This run uses the IHP SG13G2 PDK with a modified .lib file. The gates' delay, capacitance and power values were changed, so the results differ from those of the original IHP SG13G2. The other PDK files (.lef, .gds, wire RC) are unchanged.

`src/rtl/ws2812_pkg.sv`:
```
// Shared state encoding, pixel layout and timing helpers for the WS2812 receive path.
package ws2812_pkg;

    typedef enum logic [1:0] {
        WAIT_RESET = 2'd0,
        IDLE       = 2'd1,
        HIGH       = 2'd2,
        LOW        = 2'd3
    } rx_state_t;

    localparam int unsigned PIXEL_BITS = 24;
    localparam int unsigned G_POS      = 16;
    localparam int unsigned R_POS      = 8;
    localparam int unsigned B_POS      = 0;

    typedef struct packed {
        logic [7:0] g;
        logic [7:0] r;
        logic [7:0] b;
    } grb_t;

    // ceil(clk_hz * t_ns / 1e9)
    function automatic int unsigned ns_to_cycles(input longint unsigned clk_hz,
                                                 input longint unsigned t_ns);
        return 32'((clk_hz * t_ns + 64'd999_999_999) / 64'd1_000_000_000);
    endfunction

endpackage

```
`src/rtl/sync_edge_det.sv`:
```
// Two-flop synchronizer for an asynchronous line, plus rise/fall pulses of the
// synchronized level.
module sync_edge_det (
    input  logic clk,
    input  logic reset,
    input  logic din,
    output logic level,
    output logic rise_c,
    output logic fall_c
);

    logic meta_q;
    logic sync_q;
    logic prev_q;

    always_ff @(posedge clk) begin
        if (reset) begin
            meta_q <= 1'b0;
            sync_q <= 1'b0;
            prev_q <= 1'b0;
        end else begin
            meta_q <= din;
            sync_q <= meta_q;
            prev_q <= sync_q;
        end
    end

    assign level  = sync_q;
    assign rise_c = sync_q & ~prev_q;
    assign fall_c = ~sync_q & prev_q;

endmodule

```
`src/rtl/ws2812_rx.sv`:
```
// WS2812 single-wire decoder: rebuilds GRB pixels, reports frame latch and timing errors.
// Define WS2812_RX_PASSTHRU_EN to forward the bits beyond NUM_LEDS pixels on DO.
module ws2812_rx
    import ws2812_pkg::*;
#(
    parameter int unsigned SYSTEM_CLOCK = 50_000_000,
    parameter int unsigned NUM_LEDS     = 8,
    parameter int unsigned T1_THRESH_NS = 600,
    parameter int unsigned TMIN_HIGH_NS = 100,
    parameter int unsigned TMAX_HIGH_NS = 2000,
    parameter int unsigned RESET_US     = 40
) (
    input  logic                          clk,
    input  logic                          reset,
    input  logic                          DI,
    output logic [$clog2(NUM_LEDS)-1:0]   address,
    output logic [7:0]                    green_out,
    output logic [7:0]                    red_out,
    output logic [7:0]                    blue_out,
    output logic                          pixel_valid,
    output logic                          frame_done,
    output logic [$clog2(NUM_LEDS):0]     pixel_count,
    output logic                          error,
    output logic                          DO
);

    localparam int unsigned THRESH    = ns_to_cycles(64'(SYSTEM_CLOCK), 64'(T1_THRESH_NS));
    localparam int unsigned TMIN      = ns_to_cycles(64'(SYSTEM_CLOCK), 64'(TMIN_HIGH_NS));
    localparam int unsigned TMAX      = ns_to_cycles(64'(SYSTEM_CLOCK), 64'(TMAX_HIGH_NS));
    localparam int unsigned RESET_CYC = ns_to_cycles(64'(SYSTEM_CLOCK), 64'(RESET_US) * 64'd1000);
    localparam int unsigned CNT_MAX   = (RESET_CYC > TMAX + 1) ? RESET_CYC : TMAX + 1;
    localparam int unsigned CW        = $clog2(CNT_MAX + 1);
    localparam int unsigned AW        = $clog2(NUM_LEDS);
    localparam int unsigned PCW       = AW + 1;
    localparam int unsigned BCW       = $clog2(PIXEL_BITS);

    rx_state_t               state_q;
    rx_state_t               state_nxt;
    logic [CW-1:0]           cnt_q;
    logic [PIXEL_BITS-2:0]   shift_q;
    logic [BCW-1:0]          bit_cnt_q;
    logic [PCW-1:0]          pix_cnt_q;
    grb_t                    pix_q;
    grb_t                    pix_c;
    logic [PIXEL_BITS-1:0]   word_c;

    logic level;
    logic rise_c;
    logic fall_c;
    logic bit_val_c;
    logic full_c;
    logic bit_done_c;
    logic glitch_c;
    logic stuck_c;
    logic latch_c;
    logic settled_c;
    logic pix_done_c;
    logic frame_err_c;
    logic error_c;

    sync_edge_det u_sync (
        .clk    (clk),
        .reset  (reset),
        .din    (DI),
        .level  (level),
        .rise_c (rise_c),
        .fall_c (fall_c)
    );

    // Line events; cnt_q holds the number of same-level cycles before the current one.
    assign bit_val_c  = cnt_q >= CW'(THRESH);
    assign full_c     = pix_cnt_q == PCW'(NUM_LEDS);
    assign bit_done_c = (state_q == HIGH) && fall_c && (cnt_q >= CW'(TMIN));
    assign glitch_c   = (state_q == HIGH) && fall_c && (cnt_q < CW'(TMIN));
    assign stuck_c    = (state_q == HIGH) && level && (cnt_q == CW'(TMAX));
    assign latch_c    = (state_q == LOW) && !level && (cnt_q == CW'(RESET_CYC - 1));
    assign settled_c  = (state_q == WAIT_RESET) && !level && (cnt_q == CW'(RESET_CYC - 1));

    assign word_c = {shift_q, bit_val_c};
    assign pix_c  = '{g: word_c[G_POS +: 8], r: word_c[R_POS +: 8], b: word_c[B_POS +: 8]};

    always_ff @(posedge clk) begin
        if (reset) state_q <= WAIT_RESET;
        else       state_q <= state_nxt;
    end

    always_comb begin
        state_nxt = state_q;
        unique case (state_q)
            WAIT_RESET: if (settled_c) state_nxt = IDLE;
            IDLE:       if (rise_c) state_nxt = HIGH;
            HIGH: begin
                if (glitch_c || stuck_c) state_nxt = WAIT_RESET;
                else if (fall_c)         state_nxt = LOW;
            end
            LOW: begin
                if (rise_c)       state_nxt = HIGH;
                else if (latch_c) state_nxt = IDLE;
            end
            default: state_nxt = WAIT_RESET;
        endcase
    end

    always_comb begin
        pix_done_c  = 1'b0;
        frame_err_c = 1'b0;
        error_c     = 1'b0;
        pix_done_c  = bit_done_c && !full_c && (bit_cnt_q == BCW'(PIXEL_BITS - 1));
        frame_err_c = latch_c && (bit_cnt_q != '0);
        error_c     = glitch_c || stuck_c || frame_err_c;
    end

    // Shared run-length counter for reset-low, high and low phases.
    always_ff @(posedge clk) begin
        if (reset) begin
            cnt_q <= '0;
        end else begin
            unique case (state_q)
                WAIT_RESET: cnt_q <= (level || settled_c) ? '0 : cnt_q + CW'(1);
                IDLE:       cnt_q <= rise_c ? CW'(1) : '0;
                HIGH: begin
                    if (fall_c)       cnt_q <= CW'(1);
                    else if (stuck_c) cnt_q <= '0;
                    else              cnt_q <= cnt_q + CW'(1);
                end
                LOW: begin
                    if (rise_c)       cnt_q <= CW'(1);
                    else if (latch_c) cnt_q <= '0;
                    else              cnt_q <= cnt_q + CW'(1);
                end
                default: cnt_q <= '0;
            endcase
        end
    end

    // Bit and pixel assembly; bits past the last pixel are timed but not stored.
    always_ff @(posedge clk) begin
        if (reset) begin
            shift_q   <= '0;
            bit_cnt_q <= '0;
            pix_cnt_q <= '0;
        end else if (glitch_c || stuck_c || latch_c) begin
            bit_cnt_q <= '0;
            pix_cnt_q <= '0;
        end else if (bit_done_c && !full_c) begin
            shift_q <= {shift_q[PIXEL_BITS-3:0], bit_val_c};
            if (bit_cnt_q == BCW'(PIXEL_BITS - 1)) begin
                bit_cnt_q <= '0;
                pix_cnt_q <= pix_cnt_q + PCW'(1);
            end else begin
                bit_cnt_q <= bit_cnt_q + BCW'(1);
            end
        end
    end

    always_ff @(posedge clk) begin
        if (reset) begin
            pix_q       <= '0;
            address     <= '0;
            pixel_valid <= 1'b0;
            frame_done  <= 1'b0;
            pixel_count <= '0;
            error       <= 1'b0;
        end else begin
            pixel_valid <= pix_done_c;
            frame_done  <= latch_c;
            error       <= error_c;
            if (pix_done_c) begin
                pix_q   <= pix_c;
                address <= pix_cnt_q[AW-1:0];
            end else if (latch_c || error_c) begin
                address <= '0;
            end
            if (latch_c) pixel_count <= pix_cnt_q;
        end
    end

    assign green_out = pix_q.g;
    assign red_out   = pix_q.r;
    assign blue_out  = pix_q.b;

`ifdef WS2812_RX_PASSTHRU_EN
    logic fwd_q;
    logic do_q;

    // Behave like a chained LED: once our pixels are consumed, repeat the line.
    always_ff @(posedge clk) begin
        if (reset) begin
            fwd_q <= 1'b0;
            do_q  <= 1'b0;
        end else begin
            do_q <= level & fwd_q;
            if (latch_c || error_c)
                fwd_q <= 1'b0;
            else if (pix_done_c && (pix_cnt_q == PCW'(NUM_LEDS - 1)))
                fwd_q <= 1'b1;
        end
    end

    assign DO = do_q;
`else
    assign DO = 1'b0;
`endif

endmodule

```
`config.mk`:
```
export PLATFORM = ihp-sg13g2
export DESIGN_NAME = ws2812_rx
export DESIGN_NICKNAME = d
export VERILOG_FILES = /design/src/rtl/ws2812_pkg.sv /design/src/rtl/sync_edge_det.sv /design/src/rtl/ws2812_rx.sv
export SDC_FILE = /design/constraint.sdc
export NUM_CORES = 1
export LEC_CHECK = 0
export BUFFER_PORTS_ARGS = -buffer_cell sg13g2_buf_2
export CAP_MARGIN = 20
export CORE_ASPECT_RATIO = 0.6
export CORE_MARGIN = 24
export CORE_UTILIZATION = 40
export DETAILED_ROUTE_END_ITERATION = 10
export GPL_ROUTABILITY_DRIVEN = 0
export LIB_FILES = /design/modified/sg13g2_stdcell_typ_1p20V_25C.lib
export SLEW_MARGIN = 20
export SYNTH_ARGS = -nofsm -noshare
export SYNTH_HDL_FRONTEND = slang
export SYNTH_HIERARCHICAL = 1
export SYNTH_SLANG_ARGS = --single-unit
```
`constraint.sdc`:
```
create_clock -name clk -period 2.9 [get_ports clk]
set_input_delay 0.145 -clock clk [delete_from_list [all_inputs] [get_ports clk]]
set_output_delay 0.145 -clock clk [all_outputs]
set_load 0.02 [all_outputs]
```
`ihp-sg13g2_excerpts/config.mk`:
```
# Excerpt of ihp-sg13g2/config.mk
# A value set with ?= is a default, which the design's own settings replace.
export DONT_USE_CELLS += \
sg13g2_lgcp_1 \
sg13g2_sighold \
sg13g2_slgcp_1 \
sg13g2_dfrbp_2
export MIN_ROUTING_LAYER    ?= Metal2
export MAX_ROUTING_LAYER    ?= Metal5
```
`ihp-sg13g2_excerpts/tech.lef`:
```
# Excerpt of ihp-sg13g2/lef/sg13g2_tech.lef
LAYER Metal2
  TYPE ROUTING ;
  DIRECTION VERTICAL ;
  PITCH 0.48 ;
  WIDTH 0.20 ;
END Metal2
LAYER Metal3
  TYPE ROUTING ;
  DIRECTION HORIZONTAL ;
  PITCH 0.42 ;
  WIDTH 0.20 ;
END Metal3
LAYER Metal4
  TYPE ROUTING ;
  DIRECTION VERTICAL ;
  PITCH 0.48 ;
  WIDTH 0.20 ;
END Metal4
LAYER Metal5
  TYPE ROUTING ;
  DIRECTION HORIZONTAL ;
  PITCH 0.42 ;
  WIDTH 0.20 ;
END Metal5
# Excerpt of ihp-sg13g2/lef/sg13g2_stdcell.lef
SITE CoreSite
  CLASS CORE ;
  SIZE 0.48 BY 3.78 ;
END CoreSite
```
`ihp-sg13g2_excerpts/setRC.tcl`:
```
# Excerpt of ihp-sg13g2/setRC.tcl
# Resistance in kohm and capacitance in pF, per um of wire. Final timing uses extracted values instead.
set_layer_rc -layer Metal2 -resistance 2.53519E-03 -capacitance 1.69121E-04
set_layer_rc -layer Metal3 -resistance 1.54329E-03 -capacitance 1.82832E-04
set_layer_rc -layer Metal4 -resistance 6.31424E-04 -capacitance 1.66454E-04
set_layer_rc -layer Metal5 -resistance 6.84051E-04 -capacitance 8.57431E-05
set_wire_rc -signal -resistance 2.07259E-03 -capacitance 1.73072E-04
set_wire_rc -clock -resistance 2.48603E-03 -capacitance 1.44812E-04
```
`ihp-sg13g2_excerpts/modified/cells.lib`:
```
/* modified .lib: these are not the original PDK's values */
/* Excerpt of the modified library that the flow read. It holds, for a selection of cell families,
   the type with the most instances after synthesis of run 1. It also covers part of the worst setup
   path after synthesis of run 1. Some of that path's arcs have their delay table, with only the
   index points near the path's slews and loads. Where several tables fit an arc's edges, the
   slowest sets its delay; tables that set no delay on this path are left out. Further tables are
   examples, with their first few index points only. Everything else is left out. */
/* /design/modified/sg13g2_stdcell_typ_1p20V_25C.lib (modified) */
library (sg13g2_stdcell_typ_1p20V_25C) {
  delay_model : table_lookup;
  capacitive_load_unit (1,pf);
  leakage_power_unit : "1pW";
  time_unit : "1ns";
  voltage_unit : "1V";
  nom_voltage : 1.2;
  power_lut_template (POWER_7x7ds1) {
    variable_1 : input_transition_time;
    variable_2 : total_output_net_capacitance;
  }
  lu_table_template (TIMING_DELAY_7x7ds1) {
    variable_1 : input_net_transition;
    variable_2 : total_output_net_capacitance;
  }
  power_lut_template (passive_POWER_7x1ds1) {
    variable_1 : input_transition_time;
  }
  cell (sg13g2_a21oi_1) {
    area : 9.072;
    cell_leakage_power : 111.043;
    pin (Y) {
      direction : "output";
      function : "!((A1*A2)+B1)";
      timing () {
        related_pin : "A1";
        timing_sense : negative_unate;
        timing_type : combinational;
        cell_rise (TIMING_DELAY_7x7ds1) {
          index_1 ("0.0186, 0.0966, 0.174");
          index_2 ("0.001, 0.0234, 0.039");
          values ( \
            "0.0501939, 0.191212, 0.287548", \
            "0.0777331, 0.225943, 0.322732", \
            "0.0928082, 0.255144, 0.353164" \
          );
        }
      }
    }
    pin (A1) {
      direction : "input";
      capacitance : 0.0030742;
      rise_capacitance : 0.00304564;
      fall_capacitance : 0.00310276;
    }
    pin (A2) {
      direction : "input";
      capacitance : 0.00311048;
      rise_capacitance : 0.00315774;
      fall_capacitance : 0.00306322;
    }
    pin (B1) {
      direction : "input";
      capacitance : 0.00293586;
      rise_capacitance : 0.00300778;
      fall_capacitance : 0.00286395;
    }
  }
  cell (sg13g2_and2_1) {
    area : 9.072;
    cell_leakage_power : 172.013;
    pin (X) {
      direction : "output";
      function : "(A*B)";
    }
    pin (A) {
      direction : "input";
      capacitance : 0.00239001;
      rise_capacitance : 0.00239171;
      fall_capacitance : 0.0023883;
    }
    pin (B) {
      direction : "input";
      capacitance : 0.00238395;
      rise_capacitance : 0.00243413;
      fall_capacitance : 0.00233378;
    }
  }
  cell (sg13g2_and4_1) {
    area : 14.5152;
    pin (X) {
      direction : "output";
      function : "(A*B*C*D)";
      timing () {
        related_pin : "D";
        timing_sense : positive_unate;
        timing_type : combinational;
        cell_fall (TIMING_DELAY_7x7ds1) {
          index_1 ("0.174, 0.3294, 0.6408, 1.263");
          index_2 ("0.001, 0.0234");
          values ( \
            "0.172343, 0.246383", \
            "0.222636, 0.300023", \
            "0.292962, 0.378458", \
            "0.380718, 0.4802" \
          );
        }
      }
    }
    pin (A) {
      direction : "input";
      capacitance : 0.00222758;
      rise_capacitance : 0.00221502;
      fall_capacitance : 0.00224015;
    }
    pin (B) {
      direction : "input";
      capacitance : 0.00234604;
      rise_capacitance : 0.00237844;
      fall_capacitance : 0.00231363;
    }
    pin (C) {
      direction : "input";
      capacitance : 0.00234172;
      rise_capacitance : 0.00238287;
      fall_capacitance : 0.00230057;
    }
    pin (D) {
      direction : "input";
      capacitance : 0.0023492;
      rise_capacitance : 0.00239923;
      fall_capacitance : 0.00229916;
    }
  }
  cell (sg13g2_buf_1) {
    area : 7.2576;
    cell_leakage_power : 140.103;
    pin (X) {
      direction : "output";
      function : "A";
    }
    pin (A) {
      direction : "input";
      capacitance : 0.00251236;
      rise_capacitance : 0.00254493;
      fall_capacitance : 0.0024798;
    }
  }
  cell (sg13g2_buf_8) {
    area : 23.5872;
    pin (X) {
      direction : "output";
      function : "A";
      timing () {
        related_pin : "A";
        timing_sense : positive_unate;
        timing_type : combinational;
        cell_fall (TIMING_DELAY_7x7ds1) {
          index_1 ("0.0186, 0.0966, 0.174");
          index_2 ("0.001, 0.1872");
          values ( \
            "0.0838443, 0.171017", \
            "0.133263, 0.222045", \
            "0.166166, 0.257826" \
          );
        }
      }
    }
    pin (A) {
      direction : "input";
      capacitance : 0.00950802;
      rise_capacitance : 0.00966682;
      fall_capacitance : 0.00934922;
    }
  }
  cell (sg13g2_dfrbpq_1) {
    area : 48.9888;
    cell_leakage_power : 607.514;
    pin (Q) {
      direction : "output";
      function : "IQ";
      timing () {
        related_pin : "CLK";
        timing_sense : non_unate;
        timing_type : rising_edge;
        cell_rise (TIMING_DELAY_7x7ds1) {
          index_1 ("0.0186, 0.0966, 0.174");
          index_2 ("0.001, 0.0234, 0.039, 0.0648");
          values ( \
            "0.24541, 0.347843, 0.415849, 0.528685", \
            "0.304396, 0.407732, 0.47592, 0.588194", \
            "0.344697, 0.447843, 0.516013, 0.62827" \
          );
        }
      }
    }
    pin (CLK) {
      direction : "input";
      capacitance : 0.00357289;
      rise_capacitance : 0.00383046;
      fall_capacitance : 0.00327238;
      internal_power () {
        rise_power (passive_POWER_7x1ds1) {
          index_1 ("0.0186, 0.0966");
          values ( \
            "0.0123724, 0.0119398" \
          );
        }
      }
    }
    pin (D) {
      direction : "input";
      capacitance : 0.00183131;
      rise_capacitance : 0.00181829;
      fall_capacitance : 0.00184434;
    }
    pin (RESET_B) {
      direction : "input";
      capacitance : 0.00656179;
      rise_capacitance : 0.0065746;
      fall_capacitance : 0.00655111;
    }
    ff (IQ,IQN) {
      clear : "RESET_B'";
      clocked_on : "CLK";
      next_state : "D";
    }
  }
  cell (sg13g2_inv_1) {
    area : 5.4432;
    cell_leakage_power : 105.845;
    pin (Y) {
      direction : "output";
      function : "!(A)";
      timing () {
        related_pin : "A";
        timing_sense : negative_unate;
        timing_type : combinational;
        cell_rise (TIMING_DELAY_7x7ds1) {
          index_1 ("0.0186, 0.0966, 0.174");
          index_2 ("0.001, 0.0234, 0.039");
          values ( \
            "0.0289962, 0.119705, 0.180673", \
            "0.0561651, 0.179604, 0.243002", \
            "0.0697376, 0.227052, 0.297844" \
          );
        }
      }
    }
    pin (A) {
      direction : "input";
      capacitance : 0.00275275;
      rise_capacitance : 0.00280243;
      fall_capacitance : 0.00270308;
    }
  }
  cell (sg13g2_mux2_1) {
    area : 18.144;
    cell_leakage_power : 248.802;
    pin (X) {
      direction : "output";
      function : "(!S*A0)+(S*A1)";
      timing () {
        related_pin : "S";
        timing_sense : negative_unate;
        timing_type : combinational;
        when : "(A0 * !A1)";
        cell_rise (TIMING_DELAY_7x7ds1) {
          index_1 ("0.0186, 0.0966");
          index_2 ("0.001, 0.0234, 0.039");
          values ( \
            "0.106317, 0.17002, 0.210208", \
            "0.136954, 0.200752, 0.240954" \
          );
        }
      }
      internal_power () {
        related_pin : "S";
        rise_power (POWER_7x7ds1) {
          index_1 ("0.0186, 0.0966, 0.174");
          index_2 ("0.001, 0.0234");
          values ( \
            "0.00962138, 0.0100248", \
            "0.00952456, 0.00990753", \
            "0.00949148, 0.00979941" \
          );
        }
      }
    }
    pin (A0) {
      direction : "input";
      capacitance : 0.00336447;
      rise_capacitance : 0.00341584;
      fall_capacitance : 0.00331308;
    }
    pin (A1) {
      direction : "input";
      capacitance : 0.00349038;
      rise_capacitance : 0.00354155;
      fall_capacitance : 0.00343921;
    }
    pin (S) {
      direction : "input";
      capacitance : 0.00611088;
      rise_capacitance : 0.00616687;
      fall_capacitance : 0.00605488;
    }
  }
  cell (sg13g2_nand2_1) {
    area : 7.2576;
    cell_leakage_power : 126.743;
    pin (Y) {
      direction : "output";
      function : "!(A*B)";
      internal_power () {
        related_pin : "B";
        rise_power (POWER_7x7ds1) {
          index_1 ("0.0186, 0.0966");
          index_2 ("0.001, 0.0234, 0.039");
          values ( \
            "0.00262787, 0.00282663, 0.00279338", \
            "0.00242235, 0.00264324, 0.00265024" \
          );
        }
      }
    }
    pin (A) {
      direction : "input";
      capacitance : 0.00343426;
      rise_capacitance : 0.00348389;
      fall_capacitance : 0.00338462;
    }
    pin (B) {
      direction : "input";
      capacitance : 0.00354396;
      rise_capacitance : 0.00368428;
      fall_capacitance : 0.00340364;
    }
  }
  cell (sg13g2_nand4_1) {
    area : 10.8864;
    pin (Y) {
      direction : "output";
      function : "!(A*B*C*D)";
      timing () {
        related_pin : "D";
        timing_sense : negative_unate;
        timing_type : combinational;
        cell_fall (TIMING_DELAY_7x7ds1) {
          index_1 ("0.0186, 0.0966");
          index_2 ("0.001, 0.0234");
          values ( \
            "0.135219, 0.425251", \
            "0.177334, 0.472676" \
          );
        }
      }
    }
    pin (A) {
      direction : "input";
      capacitance : 0.00341653;
      rise_capacitance : 0.00345394;
      fall_capacitance : 0.0033791;
    }
    pin (B) {
      direction : "input";
      capacitance : 0.0035823;
      rise_capacitance : 0.00369731;
      fall_capacitance : 0.00346729;
    }
    pin (C) {
      direction : "input";
      capacitance : 0.00360459;
      rise_capacitance : 0.00373472;
      fall_capacitance : 0.00347447;
    }
    pin (D) {
      direction : "input";
      capacitance : 0.00356921;
      rise_capacitance : 0.00371431;
      fall_capacitance : 0.00342413;
    }
  }
  cell (sg13g2_nor2b_1) {
    area : 9.072;
    cell_leakage_power : 200.597;
    pin (Y) {
      direction : "output";
      function : "!(A+!B_N)";
      timing () {
        related_pin : "A";
        timing_sense : negative_unate;
        timing_type : combinational;
        cell_rise (TIMING_DELAY_7x7ds1) {
          index_1 ("0.0186, 0.0966, 0.174");
          index_2 ("0.001, 0.0234");
          values ( \
            "0.0307301, 0.146237", \
            "0.0506811, 0.176923", \
            "0.0614362, 0.206018" \
          );
        }
      }
    }
    pin (A) {
      direction : "input";
      capacitance : 0.0026019;
      rise_capacitance : 0.00266767;
      fall_capacitance : 0.00253613;
    }
    pin (B_N) {
      direction : "input";
      capacitance : 0.00201668;
      rise_capacitance : 0.00204356;
      fall_capacitance : 0.00198981;
    }
  }
  cell (sg13g2_o21ai_1) {
    area : 9.072;
    cell_leakage_power : 184.894;
    pin (Y) {
      direction : "output";
      function : "!((A1+A2)*B1)";
      timing () {
        related_pin : "A1";
        timing_sense : negative_unate;
        timing_type : combinational;
        cell_rise (TIMING_DELAY_7x7ds1) {
          index_1 ("0.0186, 0.0966");
          index_2 ("0.001, 0.0234");
          values ( \
            "0.104273, 0.348858", \
            "0.148743, 0.39941" \
          );
        }
      }
    }
    pin (A1) {
      direction : "input";
      capacitance : 0.00306811;
      rise_capacitance : 0.0031524;
      fall_capacitance : 0.00298382;
    }
    pin (A2) {
      direction : "input";
      capacitance : 0.00303995;
      rise_capacitance : 0.00321006;
      fall_capacitance : 0.00286983;
    }
    pin (B1) {
      direction : "input";
      capacitance : 0.00292076;
      rise_capacitance : 0.00300265;
      fall_capacitance : 0.00283887;
    }
  }
  cell (sg13g2_or4_1) {
    area : 14.5152;
    cell_leakage_power : 161.342;
    pin (X) {
      direction : "output";
      function : "(A+B+C+D)";
      timing () {
        related_pin : "A";
        timing_sense : positive_unate;
        timing_type : combinational;
        cell_rise (TIMING_DELAY_7x7ds1) {
          index_1 ("0.0186, 0.0966");
          index_2 ("0.001, 0.0234");
          values ( \
            "0.0898415, 0.182464", \
            "0.147138, 0.239557" \
          );
        }
      }
    }
    pin (A) {
      direction : "input";
      capacitance : 0.00297603;
      rise_capacitance : 0.00299117;
      fall_capacitance : 0.00296088;
    }
    pin (B) {
      direction : "input";
      capacitance : 0.00287172;
      rise_capacitance : 0.00291209;
      fall_capacitance : 0.00283137;
    }
    pin (C) {
      direction : "input";
      capacitance : 0.00283405;
      rise_capacitance : 0.00289268;
      fall_capacitance : 0.00277543;
    }
    pin (D) {
      direction : "input";
      capacitance : 0.00273963;
      rise_capacitance : 0.00285956;
      fall_capacitance : 0.00261971;
    }
  }
  cell (sg13g2_tiehi) {
    area : 7.2576;
    cell_leakage_power : 81.2925;
    pin (L_HI) {
      direction : "output";
      function : "1";
    }
  }
  cell (sg13g2_xor2_1) {
    area : 14.5152;
    cell_leakage_power : 182.969;
    pin (X) {
      direction : "output";
      function : "(A^B)";
      timing () {
        related_pin : "A";
        timing_sense : non_unate;
        timing_type : combinational;
        cell_rise (TIMING_DELAY_7x7ds1) {
          index_1 ("0.0186, 0.0966, 0.174");
          index_2 ("0.001, 0.0234, 0.039");
          values ( \
            "0.0622498, 0.202107, 0.297895", \
            "0.09258, 0.237193, 0.333293", \
            "0.111141, 0.266728, 0.363632" \
          );
        }
      }
    }
    pin (A) {
      direction : "input";
      capacitance : 0.0063198;
      rise_capacitance : 0.00639502;
      fall_capacitance : 0.00624457;
    }
    pin (B) {
      direction : "input";
      capacitance : 0.00564917;
      rise_capacitance : 0.00573845;
      fall_capacitance : 0.0055599;
    }
  }
}
```
Results with the modified .lib:
Word-level counts from Yosys, hierarchy flattened
Cells that the tools add are included.
- word-level logic and storage cells: 81
- output and inout port bits: 35
- bits of input ports: 3
- register bits after elaboration: 82
- muxes and demuxes: 17
- add/subtract/negate cells: 3
- equal/unequal tests: 11
- reductions and logical operators: 26
- bitwise operators: 5
- order comparisons: 3
- operator list (cell ; count):
    2-to-1 mux 11 bit ; 5
    case mux 11 bit (4 select lines) ; 1
    logical AND 1 bit ; 12
    2-to-1 mux 2 bit ; 6
    adder 11 x 1 -> 11 bit, second input constant ; 1
    == test 11 bit, second input constant ; 1
    == test 11 x 7 -> 1 bit, second input constant ; 1
    greater-or-equal comparator 11 x 3 -> 1 bit, second input constant ; 1
    greater-or-equal comparator 11 x 5 -> 1 bit, second input constant ; 1
    less-than comparator 11 x 3 -> 1 bit, second input constant ; 1
    case mux 2 bit (4 select lines) ; 1
    2-to-1 mux 3 bit ; 2
    adder 5 x 1 -> 5 bit, second input constant ; 1
    == test 5 bit, second input constant ; 1
    logical OR 1 bit ; 5
    2-to-1 mux 5 bit ; 1
    nonzero test 5 bit ; 1
    adder 4 x 1 -> 4 bit, second input constant ; 1
    == test 2 bit, second input constant ; 2
    == test 4 bit, second input constant ; 1
    inequality test 2 bit, second input constant ; 2
    AND reduction 2 bit ; 2
    AND reduction 4 bit ; 1
    inequality test 3 x 2 -> 1 bit, second input constant ; 1
    9 further kinds ; 13

Longest topological paths before layout
Gate-level depths: netlist of run 1.
- word-level depth: 9
- mapped depth: 8

Cells and area by module
Netlist of run 1, hierarchy kept.
- by module, submodules not included (module ; cells an instance ; seq. area each (um^2) ; area each (um^2) ; instances):
    ws2812_rx ; 369 ; 3870.1 ; 6831.2 ; 1
    sync_edge_det ; 9 ; 147.0 ; 210.5 ; 1

Worst setup path before layout of run 1
Ideal clock, no wire load.
- path type: reg2reg
- from: register cnt_q[1]
- to: register shift_q[10]
- stages on the path, launching flop included: 9
- buffers on the path: 3
- data required time: 2715 ps
- clock period less this slack: 2181 ps
- path slack: 719 ps
- data arrival time: 1995 ps
- cell sequence: dfrbpq_1 -> and4_1 -> buf_8 -> and4_1 -> nand4_1 -> and4_1 -> buf_8 -> buf_16 -> mux2_1
- word-level cells in the longest chain between the ends: 6
- RTL lines (item ; line ; text):
    start: declaration ; ws2812_rx.sv:39 ; logic [CW-1:0] cnt_q;
    start signal: assignment ; ws2812_rx.sv:119 ; WAIT_RESET: cnt_q <= (level || settled_c) ? '0 : cnt_q + CW'(1);
    start signal: assignment ; ws2812_rx.sv:120 ; IDLE: cnt_q <= rise_c ? CW'(1) : '0;
    start signal: assignment ; ws2812_rx.sv:124 ; else cnt_q <= cnt_q + CW'(1);
    less-than comparator 11 x 3 -> 1 bit or == test 11 x 7 -> 1 bit (tied branches) ; ws2812_rx.sv:74, ws2812_rx.sv:75 ;
    logical AND 1 bit (on tied branches) ; ws2812_rx.sv:74, ws2812_rx.sv:75 ;
    logical OR 1 bit (2 in series) ; ws2812_rx.sv:142 ; end else if (glitch_c || stuck_c || latch_c) begin
    NOT 1 bit (no source line) ; - ;
    AND reduction 2 bit (no source line) (*) ; - ;
    end signal: assignment ; ws2812_rx.sv:146 ; shift_q <= {shift_q[PIXEL_BITS-3:0], bit_val_c};
    end: declaration ; ws2812_rx.sv:40 ; logic [PIXEL_BITS-2:0] shift_q;
Mark *: on every way between the ends. The rest lies on a longest branch, timed or not.
A chain may end at the register's enable or synchronous reset.

Worst setup path in the final report of run 1
- from: register cnt_q[7]
- to: register pix_q (netlist bit green_out[1])
- word-level cells in the longest chain between the ends: 4
- RTL lines (item ; line ; text):
    greater-or-equal comparator 11 x 3 -> 1 bit ; ws2812_rx.sv:73 ; assign bit_done_c = (state_q == HIGH) && fall_c && (cnt_q >= CW'(TMIN));
    logical AND 1 bit ; ws2812_rx.sv:73 ;
    logical AND 1 bit (2 in series) ; ws2812_rx.sv:108 ; pix_done_c = bit_done_c && !full_c && (bit_cnt_q == BCW'(PIXEL_BITS - 1));
    end signal: assignment ; ws2812_rx.sv:169 ; pix_q <= pix_c;
    end: declaration ; ws2812_rx.sv:43 ; grb_t pix_q;
Every way passes these cells.

The excerpt's cells in the synthesized netlist of run 1
- instances and area (cell ; count ; area (um^2)):
    dfrbpq_1 ; 82 ; 4017.1
    nand2_1 ; 63 ; 457.2
    a21oi_1 ; 34 ; 308.4
    nor2b_1 ; 31 ; 281.2
    mux2_1 ; 28 ; 508.0
    buf_1 ; 16 ; 116.1
    nand4_1 ; 11 ; 119.8
    and2_1 ; 11 ; 99.8
    xor2_1 ; 9 ; 130.6
    o21ai_1 ; 8 ; 72.6
    inv_1 ; 7 ; 38.1
    and4_1 ; 6 ; 87.1
    buf_8 ; 2 ; 47.2
    tiehi ; 2 ; 14.5
    or4_1 ; 1 ; 14.5
    other types (17) ; 67 ; 729.4
    all cells ; 378 ; 7041.6

Worst setup path after synthesis of run 1, arc by arc
Ideal clock, no wire load.
- path type: reg2reg
- clock arrival at the launching flip-flop: 0.0000 ns
- arcs (cell ; arc ; transitions ; input transition (ns) ; output load (pF) ; arc delay (ns)):
    dfrbpq_1 ; CLK->Q ; rise->rise ; 0.0000 ; 0.0248 ; 0.3398
    and4_1 ; B->X ; rise->rise ; 0.1709 ; 0.0097 ; 0.2550
    buf_8 ; A->X ; rise->rise ; 0.0800 ; 0.0215 ; 0.1247
    and4_1 ; C->X ; rise->rise ; 0.0360 ; 0.0068 ; 0.1961
    nand4_1 ; D->Y ; rise->fall ; 0.0641 ; 0.0215 ; 0.4279
    and4_1 ; D->X ; fall->fall ; 0.4527 ; 0.0094 ; 0.2805
    buf_8 ; A->X ; fall->fall ; 0.0629 ; 0.0554 ; 0.1376
    buf_16 ; A->X ; fall->fall ; 0.0496 ; 0.0606 ; 0.1177
    mux2_1 ; S->X ; fall->rise ; 0.0375 ; 0.0018 ; 0.1161
- data arrival time: 1.9954 ns
- data required time: 2.7146 ns
- path slack: 0.7192 ns

Results with the modified .lib:
==> reports/metrics.yaml, run 1 <==
run_status:
  status: "complete, but fails checks"
  violations: "max-fanout violations"
sta:
  finalSetupTns_ps: 0
  fmax_ghz: 0.370
  fanout_violations: 1
  period_share_pct: 93.1
  min_period_ps: 2700
  fin_skew_ps: 5.67
  max-slew-margin-rel_pct: 79.3
  drv_slew: 0
  setup_viol: 0
  rsz0062_at_grt: "false"
  whs_ps: 139
  hold_violations: 0
  worst_slew_pin_slew_ps: 519
synthesis:
  synth_ff_type: "dfrbpq_1"
  seq_area_frac_synth_pct: 57.0
  synth_area_mm2: 0.00704
  syn_area_per_cell_um2: 18.6
  yosysWarnings: 4
  ys_types: 32
  postSynthCellCount: 378
  ys_seq_elements: 82
clocking:
  cts_setup_buffers: 0
  clock_sinks: 82
  cts_resized: 0
  cts_tree: "built"
  insertion_delay_ps: 430
  cts.path.max_buffers: 2
  htree_num_levels: 4
  numCtsBuffers: 17
  cts_root_buf: "buf_8"
  cts.clk_slew.worst_paths_ps: 40
power_and_ir_drop:
  leakage_nw: 742
  vdd_ir_drop_max_mv: 4.66
  p_per_area_mw_per_mm2: 387
setup_path:
  worst_ep_required_time_ps: 3130
  critPathArrivalTime_ps: 2920
  slowest_stage: "nand4_1"
  critical-path-top-delay-family: "simple AND/OR/NAND/NOR gates"
  crit_chain: "nor4_1, nand4_1, nand3_1, buf_1, buf_1, nand2_1, a21oi_1"
  cp_num_buf_inv: 2
  cp-end-kind: "flop"
  crit_top_cell: "buf_1"
  crit_path_start_kind: "flop"
  crit_path_max_incr_delay_ps: 550
  crit_type: "flop to flop"
  critical_path.max_fanout: 8
drt:
  totalWireLength_um: 12100
  vias: 2839
  drc: 0
  wl_per_cell_um: 22.6
  drt_iter0_drc: 106
  post_drt_via_cell_ratio: 5.29
  first_pass_iters: 4
  ant_nets: 0
global_routing:
  track_usage_pct: 5.20
  grt.overflow.total: 0
  grt_pass1_wl_um: 19300
  antenna_found_initial: 0
  grt_pass1_vias: 3092
  grt_max_degree: 17
die:
  die_h_um: 151
  dieArea_mm2: 0.0331
  io_pins: 38
  core-area_mm2: 0.0168
  std_cell_rows: 26
  start_util_pct: 41.9
  taps: 0
  fp.dieW_um: 219
finish:
  antenna_cells: 0
  layout_common_cells: "dfrbpq_1, tiehi, nand2_1, buf_2, a21oi_1"
  num-nets-final: 528
  syn2layout_area_growth_pct: 26.3
  fin_util_pct: 52.9
  drive_above_1_share_pct: 14.0
place:
  dp_hpwl_um: 9330
  portBuffers: 36
min_path:
  min_path_type: "input port to flop"
run:
  max-cap-violations: 0
cells by family after synthesis:
logic type | synth area share (%)
buffers and inverters | 4.28
AND/OR/NAND/NOR | 22.0
multiplexers | 7.21
XOR/XNOR | 2.89
AO/OA/AOI/OAI | 6.31
other | 0.309
flip-flops | 57.0
per-stage QoR:
| stage | cell area [um2] | power (mW) | cells | setup slack [ps] |
|---|---|---|---|---|
| 2_1_floorplan | 7620 | 1.77 | 458 | 719 |
| 3_3_place_gp | 7920 | 1.78 | 505 | 490 |
| 3_5_place_dp | 7920 | 1.78 | 505 | 202 |
| 4_1_cts | 8890 | 3.46 | 537 | 191 |
| 5_1_grt | 8890 | 3.52 | 537 | 29.7 |
| 6_report | 8890 | 3.44 | 537 | 201 |
power breakdown:
group | internal, mW | switching (mW)
logic | 0.0129 | 0.0332
clock network | 1.25 | 0.432
registers | 1.71 | 0.00413
total | 2.97 | 0.470
cell type report:
| class | instances | area (um2) |
|---|---|---|
| fill | 947 | 7900 |
| sequential | 82 | 4020 |
| multi-input combinational | 265 | 2700 |
| clock buffer | 31 | 953 |
| tie | 83 | 602 |
| timing repair buffer | 69 | 579 |
| inverter | 7 | 38.1 |
metal layers:
layer	global-route usage, %	vias up	wire length, um
Metal4	0.0829	0	105
Metal1	-	1567	-
Metal3	9.24	27	6120
Metal2	11.8	1245	5910
Metal5	0	-	0
synthesized netlist by cell type (2+ instances only):
library cell  instances  area [um2]
and3_1                2        25.4
and4_1                6        87.1
o21ai_1               8        72.6
nor3_1                6        54.4
tiehi                 2        14.5
inv_1                 7        38.1
a21oi_1              34         308
nand4_1              11         120
nand3b_1              2        25.4
nor2b_1              31         281
mux2_1               28         508
nand2_1              63         457
and2_1               11        99.8
buf_1                16         116
a21o_1                3        38.1
xor2_1                9         131
buf_8                 2        47.2
nor4_1                2        21.8
nand3_1              12         109
dfrbpq_1             82        4020
xnor2_1               5        72.6
buf_16                2        90.7
nor2b_2               5        63.5
nor2_1               21         152
worst reg2reg max path, stage delays in order, from the launching register on:
cell and delay [ps]:
dfrbpq_1 350, nor4_1 330, nand4_1 550, nand3_1 330
buf_1 340, buf_1 310, nand2_1 160, a21oi_1 120
timing repair:
action,in CTS,in global routing
hold buffers,1,0
endpoints found under the setup margin,0,0
endpoints found under the hold margin,1,0
worst paths after layout:
check / startpoint / to / slack [ps] / cells after the start
min: reset / state_q[1]$_SDFFE_PP0P_ / 140 / 3
min reg2reg: u_sync/meta_q$_SDFF_PP0_ / u_sync/level$_SDFF_PP0_ / 370 / 1
max reg2reg: cnt_q[7]$_SDFF_PP0_ / green_out[1]$_SDFFE_PP0P_ / 200 / 7
max: cnt_q[7]$_SDFF_PP0_ / green_out[1]$_SDFFE_PP0P_ / 200 / 7
registers in the layout, summed over array words and instances (netlist names), 2 cells and up:
register,cells
shift_q,23
cnt_q,11
blue_out,8
green_out,8
red_out,8
bit_cnt_q,5
pix_cnt_q,4
pixel_count,4
address,3
state_q,2
Power figures use the tool's default switching activity.
==> run 2: changes to the inputs <==
--- a/config.mk
+++ b/config.mk
@@ -8,7 +8,7 @@
 export BUFFER_PORTS_ARGS = -buffer_cell sg13g2_buf_2
 export CAP_MARGIN = 20
 export CORE_ASPECT_RATIO = 0.6
-export CORE_MARGIN = 24
+export CORE_MARGIN = 30
 export CORE_UTILIZATION = 40
 export DETAILED_ROUTE_END_ITERATION = 10
 export GPL_ROUTABILITY_DRIVEN = 0
Results with the modified .lib:
==> run 2 against run 1 <==
  * The flow still finishes with violations (max-fanout violations)
  * Flip-flop and latch count unchanged
  * Utilization fell by 1.8 points
  * Total power about the same
  * Sequential power barely moved
  * Critical path depth grew 1
  * Non-clock buffer count fell by 2
  * Routed wire length decreased by 2.3%
  * Via count is essentially flat
  * Final area up 0.27%
  * Clock skew is 1.6 ps higher
  * Critical path type unchanged
  * Critical endpoint is now red_out[5]$_SDFFE_PP0P_
  * Highest routed layer unchanged
==> reports/metrics.yaml, run 2 (same netlist as run 1, synthesis figures left out) <==
power_and_ir_drop:
  power_frac_seq_pct: 49.9
  power_frac_comb_pct: 1.4
  leakage_nw: 808
  p_sw_uw: 470
  vdd_ir_drop_max_mv: 7.70
  p_int_mw: 2.97
  switching_share_pct: 13.6
  p_per_area_mw_per_mm2: 386
  clkPwrFrac_pct: 48.7
  finalPower_mw: 3.44
global_routing:
  grt.overflow.total: 0
  grt_pass1_vias: 3028
  grt_max_degree: 17
  track_usage_pct: 4.39
  grt_pass1_wl_um: 19000
  antenna_found_initial: 0
clocking:
  cts_root_buf: "buf_8"
  htree_num_levels: 4
  cts.clk_slew.worst_paths_ps: 40
  cts_tree: "built"
  clock_sinks: 82
  numCtsBuffers: 17
  cts_resized: 0
  insertion_delay_ps: 430
  cts.path.max_buffers: 2
finish:
  largest_reg_flops: 23
  reg_top3: "shift_q: 23 flops, cnt_q: 11 flops"
  syn2layout_area_growth_pct: 26.6
  drive_above_1_share_pct: 14.4
  ff_latch_area_mm2: 0.00402
  fin_util_pct: 51.1
  antenna_cells: 0
  multi_input_area_mm2: 0.00270
  fillers: 962
  num-nets-final: 526
  layout.cells.non_filler: 535
  regMostFlops: "shift_q"
  layout_common_cells: "dfrbpq_1, tiehi, nand2_1, buf_2, a21oi_1"
setup_path:
  reg2reg_from: "cnt_q[7]$_SDFF_PP0_"
  endpoint: "red_out[5]$_SDFFE_PP0P_"
  crit_path_start_kind: "flop"
  slowest_stage: "nor4_1"
  r2r_end: "red_out[5]$_SDFFE_PP0P_"
  crit_top_cell: "buf_1"
  worst_ep_required_time_ps: 3130
  reg2reg_slack_ps: 520
  crit_chain: "nor4_1, nand4_1, buf_1, and3_1, buf_4, buf_1, nand2_1, a21oi_1"
  crit_start: "cnt_q[7]$_SDFF_PP0_"
  crit_path_max_incr_delay_ps: 360
  ff2ff_path_depth: 8
  critPathArrivalTime_ps: 2610
  cp-end-kind: "flop"
  crit_type: "flop to flop"
  critical_path.max_fanout: 8
min_path:
  min_path_type: "flop to flop"
  hold-path-cell-count: 1
drt:
  vias: 2841
  ant_nets: 0
  post_drt_via_cell_ratio: 5.31
  wl_per_cell_um: 22.2
  drc: 0
  totalWireLength_um: 11900
  first_pass_iters: 4
  drt_iter0_drc: 118
sta:
  drv_slew: 0
  worst_slew_pin_slew_ps: 568
  period_share_pct: 81.9
  fin_skew_ps: 7.29
  max-slew-margin-rel_pct: 77.3
  setup_viol: 0
  fmax_ghz: 0.421
  fanout_violations: 1
  rsz0062_at_grt: "false"
  hold_violations: 0
  whs_ps: 374
  finalSetupTns_ps: 0
  min_period_ps: 2380
place:
  dp_hpwl_um: 9230
  portBuffers: 36
  placedCellCount: 502
die:
  dieArea_mm2: 0.0376
  taps: 0
  io_pins: 38
  fp.dieW_um: 231
  core-area_mm2: 0.0174
  start_util_pct: 40.4
  die_h_um: 163
  std_cell_rows: 27
run:
  max-cap-violations: 0
run_status:
  status: "complete, but fails checks"
  violations: "max-fanout violations"
run 2: metrics by stage:
step	instance area [um2]	setup WS (ps)
6_report	8910	524
5_1_grt	8910	278
4_1_cts	8910	497
3_5_place_dp	7930	509
3_3_place_gp	7930	526
2_1_floorplan	7620	719
run 2: worst max-delay path, delay by kind of cell (launching register included):
family,cells,cell delay [ps]
flops,1,340
simple gates,4,1090
compound gates,1,90
buf+inv,3,670
run 2: power by group through the flow:
| stage | clock, mW | sequential [mW] | combinational, mW |
|---|---|---|---|
| after floorplan | 0 | 1.74 | 0.0333 |
| after global placement | 0 | 1.74 | 0.0428 |
| after detailed placement | 0 | 1.74 | 0.0425 |
| after CTS | 1.70 | 1.72 | 0.0447 |
| after global routing | 1.75 | 1.72 | 0.0529 |
| final | 1.68 | 1.72 | 0.0465 |
run 2: how the worst min path moves through the flow:
stage / end / slack [ps] / startpoint
floorplan: u_sync/prev_q$_SDFF_PP0_ / 210 / reset
global placement: u_sync/meta_q$_SDFF_PP0_ / 340 / DI
detailed placement: u_sync/meta_q$_SDFF_PP0_ / 340 / DI
CTS: u_sync/level$_SDFF_PP0_ / 380 / u_sync/meta_q$_SDFF_PP0_
global route: u_sync/level$_SDFF_PP0_ / 390 / u_sync/meta_q$_SDFF_PP0_
finish: u_sync/level$_SDFF_PP0_ / 370 / u_sync/meta_q$_SDFF_PP0_
run 2: metal layers:
layer / part of all wire, % / vias to the layer above / wire [um] / GRT usage (%)
Metal4: 1.7 / 0 / 198 / 0
Metal2: 51 / 1233 / 6080 / 10.4
Metal5: 0 / - / 0 / 0
Metal3: 47 / 48 / 5580 / 7.53
Metal1: - / 1560 / - / -
run 2: final cells by class:
class                      instances  area share, %
clock buffer                      31           10.7
inverter                           7          0.427
multi-input combinational        265           30.3
sequential                        82           45.1
tie                               83           6.76
timing repair buffer              67           6.76
run 2: timing repair:
item / in CTS / in global routing
hold endpoints to repair: 2 / 0
hold buffers: 2 / 0
setup buffers: 0 / 0
==> run 3: changes to the inputs <==
==> constraint.sdc (replaced) <==
create_clock -name clk -period 1.9 [get_ports clk]
set_input_delay 0.095 -clock clk [delete_from_list [all_inputs] [get_ports clk]]
set_output_delay 0.095 -clock clk [all_outputs]
set_load 0.02 [all_outputs]
Results with the modified .lib:
==> run 3 against run 2 <==
  * Critical path type unchanged
  * First-iteration DRC count increased by 6.8%
  * Flip-flop and latch count unchanged
  * The run still ends with max-fanout violations unresolved
  * Count of clock-buffer cells in the layout unchanged
  * Largest cell class unchanged
  * Clock skew down 3.3 ps
  * Non-clock buffer count is 55 higher
  * Die area stayed put
==> reports/metrics.yaml, run 3 (same netlist as run 1, synthesis figures left out) <==
sta:
  worst_slew_pin_slew_ps: 251
  hold_violations: 0
  min_period_ps: 1900
  period_share_pct: 99.8
  fmax_ghz: 0.527
  setup_viol: 0
  max-slew-margin-rel_pct: 90.0
  fin_skew_ps: 4.02
  fanout_violations: 1
  rsz0062_at_grt: "true"
  drv_slew: 0
finish:
  mostFrequentLayoutCell: "tiehi"
  antenna_cells: 0
  layout_common_cells: "tiehi, dfrbpq_1, buf_2, buf_1, nand2_1"
  drive_above_1_share_pct: 26.8
  fin_area_mm2: 0.00981
  num-nets-final: 581
  largest_reg_flops: 23
  fillers: 949
  syn2layout_area_growth_pct: 39.2
  regMostFlops: "shift_q"
  reg_top3: "shift_q: 23 flops, cnt_q: 11 flops"
clocking:
  numCtsBuffers: 17
  insertion_delay_ps: 430
  cts.path.max_buffers: 2
  htree_num_levels: 4
  cts.clk_slew.worst_paths_ps: 40
  cts_root_buf: "buf_8"
  clock_sinks: 82
  cts_tree: "built"
global_routing:
  grt_pass1_vias: 3234
  track_usage_pct: 4.83
  grt_pass1_wl_um: 20500
  grt_max_degree: 17
  grt.overflow.total: 0
  antenna_found_initial: 0
power_and_ir_drop:
  p_per_area_mw_per_mm2: 538
  finalPower_mw: 5.28
  vdd_ir_drop_max_mv: 8.20
  leakage_nw: 739
place:
  portBuffers: 36
  dp_hpwl_um: 9890
  placed_cell_area_mm2: 0.00831
die:
  dieArea_mm2: 0.0376
  start_util_pct: 40.4
  taps: 0
  std_cell_rows: 27
  core-area_mm2: 0.0174
  io_pins: 38
  fp.dieW_um: 231
  die_h_um: 163
setup_path:
  crit_start: "cnt_q[0]$_SDFF_PP0_"
  cp_num_buf_inv: 2
  crit_path_max_incr_delay_ps: 320
  reg2reg_from: "cnt_q[0]$_SDFF_PP0_"
  r2r_end: "shift_q[14]$_SDFFE_PP0P_"
  reg2reg_slack_ps: 3
  crit_top_cell: "and4_1"
  ff2ff_path_depth: 7
  crit_type: "flop to flop"
  worst_ep_required_time_ps: 2150
  crit_path_start_kind: "flop"
  critical-path-top-delay-family: "simple AND/OR/NAND/NOR gates"
  crit_chain: "and4_1, and4_1, nand4_1, buf_2, and4_2, buf_8, mux2_1"
  slowest_stage: "dfrbpq_2"
  critPathArrivalTime_ps: 2140
  critical_path.max_fanout: 7
  cp-end-kind: "flop"
  cp_num_cells: 7
drt:
  post_drt_via_cell_ratio: 5.13
  drt_iter0_drc: 126
  ant_nets: 0
  drc: 0
  totalWireLength_um: 13300
  vias: 3024
  first_pass_iters: 4
  wl_per_cell_um: 22.5
run_status:
  violations: "max-fanout violations"
  status: "complete, but fails checks"
min_path:
  holdPathEnd: "cnt_q[6]$_SDFF_PP0_"
  hold-path-cell-count: 3
  min_from: "reset"
  min_path_type: "input port to flop"
run:
  max-cap-violations: 0
[run 3: cell count changes in the layout (fill, tap and decap cells not counted), sizes merged]
cell | previous run | this run
dlygate4sd3 | 2 | 1
buf | 96 | 152
[run 3: metrics by stage]
step | utilization, % | setup TNS [ps] | instances | hold slack, ps | setup slack [ps]
final | 56.2 | 0 | 590 | 109 | 3.23
after global routing | 56.2 | -4720 | 590 | 112 | -114
after CTS | 54.0 | -46.2 | 581 | 84.4 | -18.6
after detailed placement | 47.6 | -6300 | 536 | 291 | -165
after global placement | 47.6 | -3680 | 536 | 291 | -91.0
after floorplan | - | -3030 | 458 | 163 | -146
[run 3: power breakdown]
part	internal, mW	switching, mW
Sequential	2.62	0.00268
Combinational	0.0256	0.0561
Clock	1.90	0.676
Total	4.54	0.735
[run 3: cell type report]
cell class / count / area (um2) / area share [%]
Clock buffer: 31 / 953 / 9.72
Inverter: 7 / 38.1 / 0.389
Multi-Input combinational cell: 265 / 2870 / 29.3
Sequential cell: 82 / 4030 / 41.1
Tie cell: 83 / 602 / 6.14
Timing Repair Buffer: 122 / 1310 / 13.3
[run 3: worst register-to-register path, stage by stage (launching register included)]
cell and delay [ps]:
dfrbpq_2 320, and4_1 230, and4_1 220, nand4_1 210
buf_2 200, and4_2 230, buf_8 170, mux2_1 140
[run 3: how the worst max path moves through the flow]
stage                                     end
detailed placement  green_out[2]$_SDFFE_PP0P_
finish               shift_q[14]$_SDFFE_PP0P_
global route        green_out[2]$_SDFFE_PP0P_
CTS                  shift_q[14]$_SDFFE_PP0P_
global placement      red_out[4]$_SDFFE_PP0P_
floorplan            shift_q[10]$_SDFFE_PP0P_
[run 3: what timing repair did]
action                     CTS  global route
resized for setup            9            61
hold endpoints to repair     1             0
hold buffers                 1             0
pin swaps                    8            33
setup buffers               13            13
setup endpoints to repair   60            70
[run 3: routing by layer]
layer / GRT usage [%] / up-vias / routed length [um]
Metal5: 0 / - / 0
Metal4: 0 / 0 / 169
Metal3: 7.85 / 39 / 5830
Metal2: 12.0 / 1313 / 7250
Metal1: - / 1672 / -
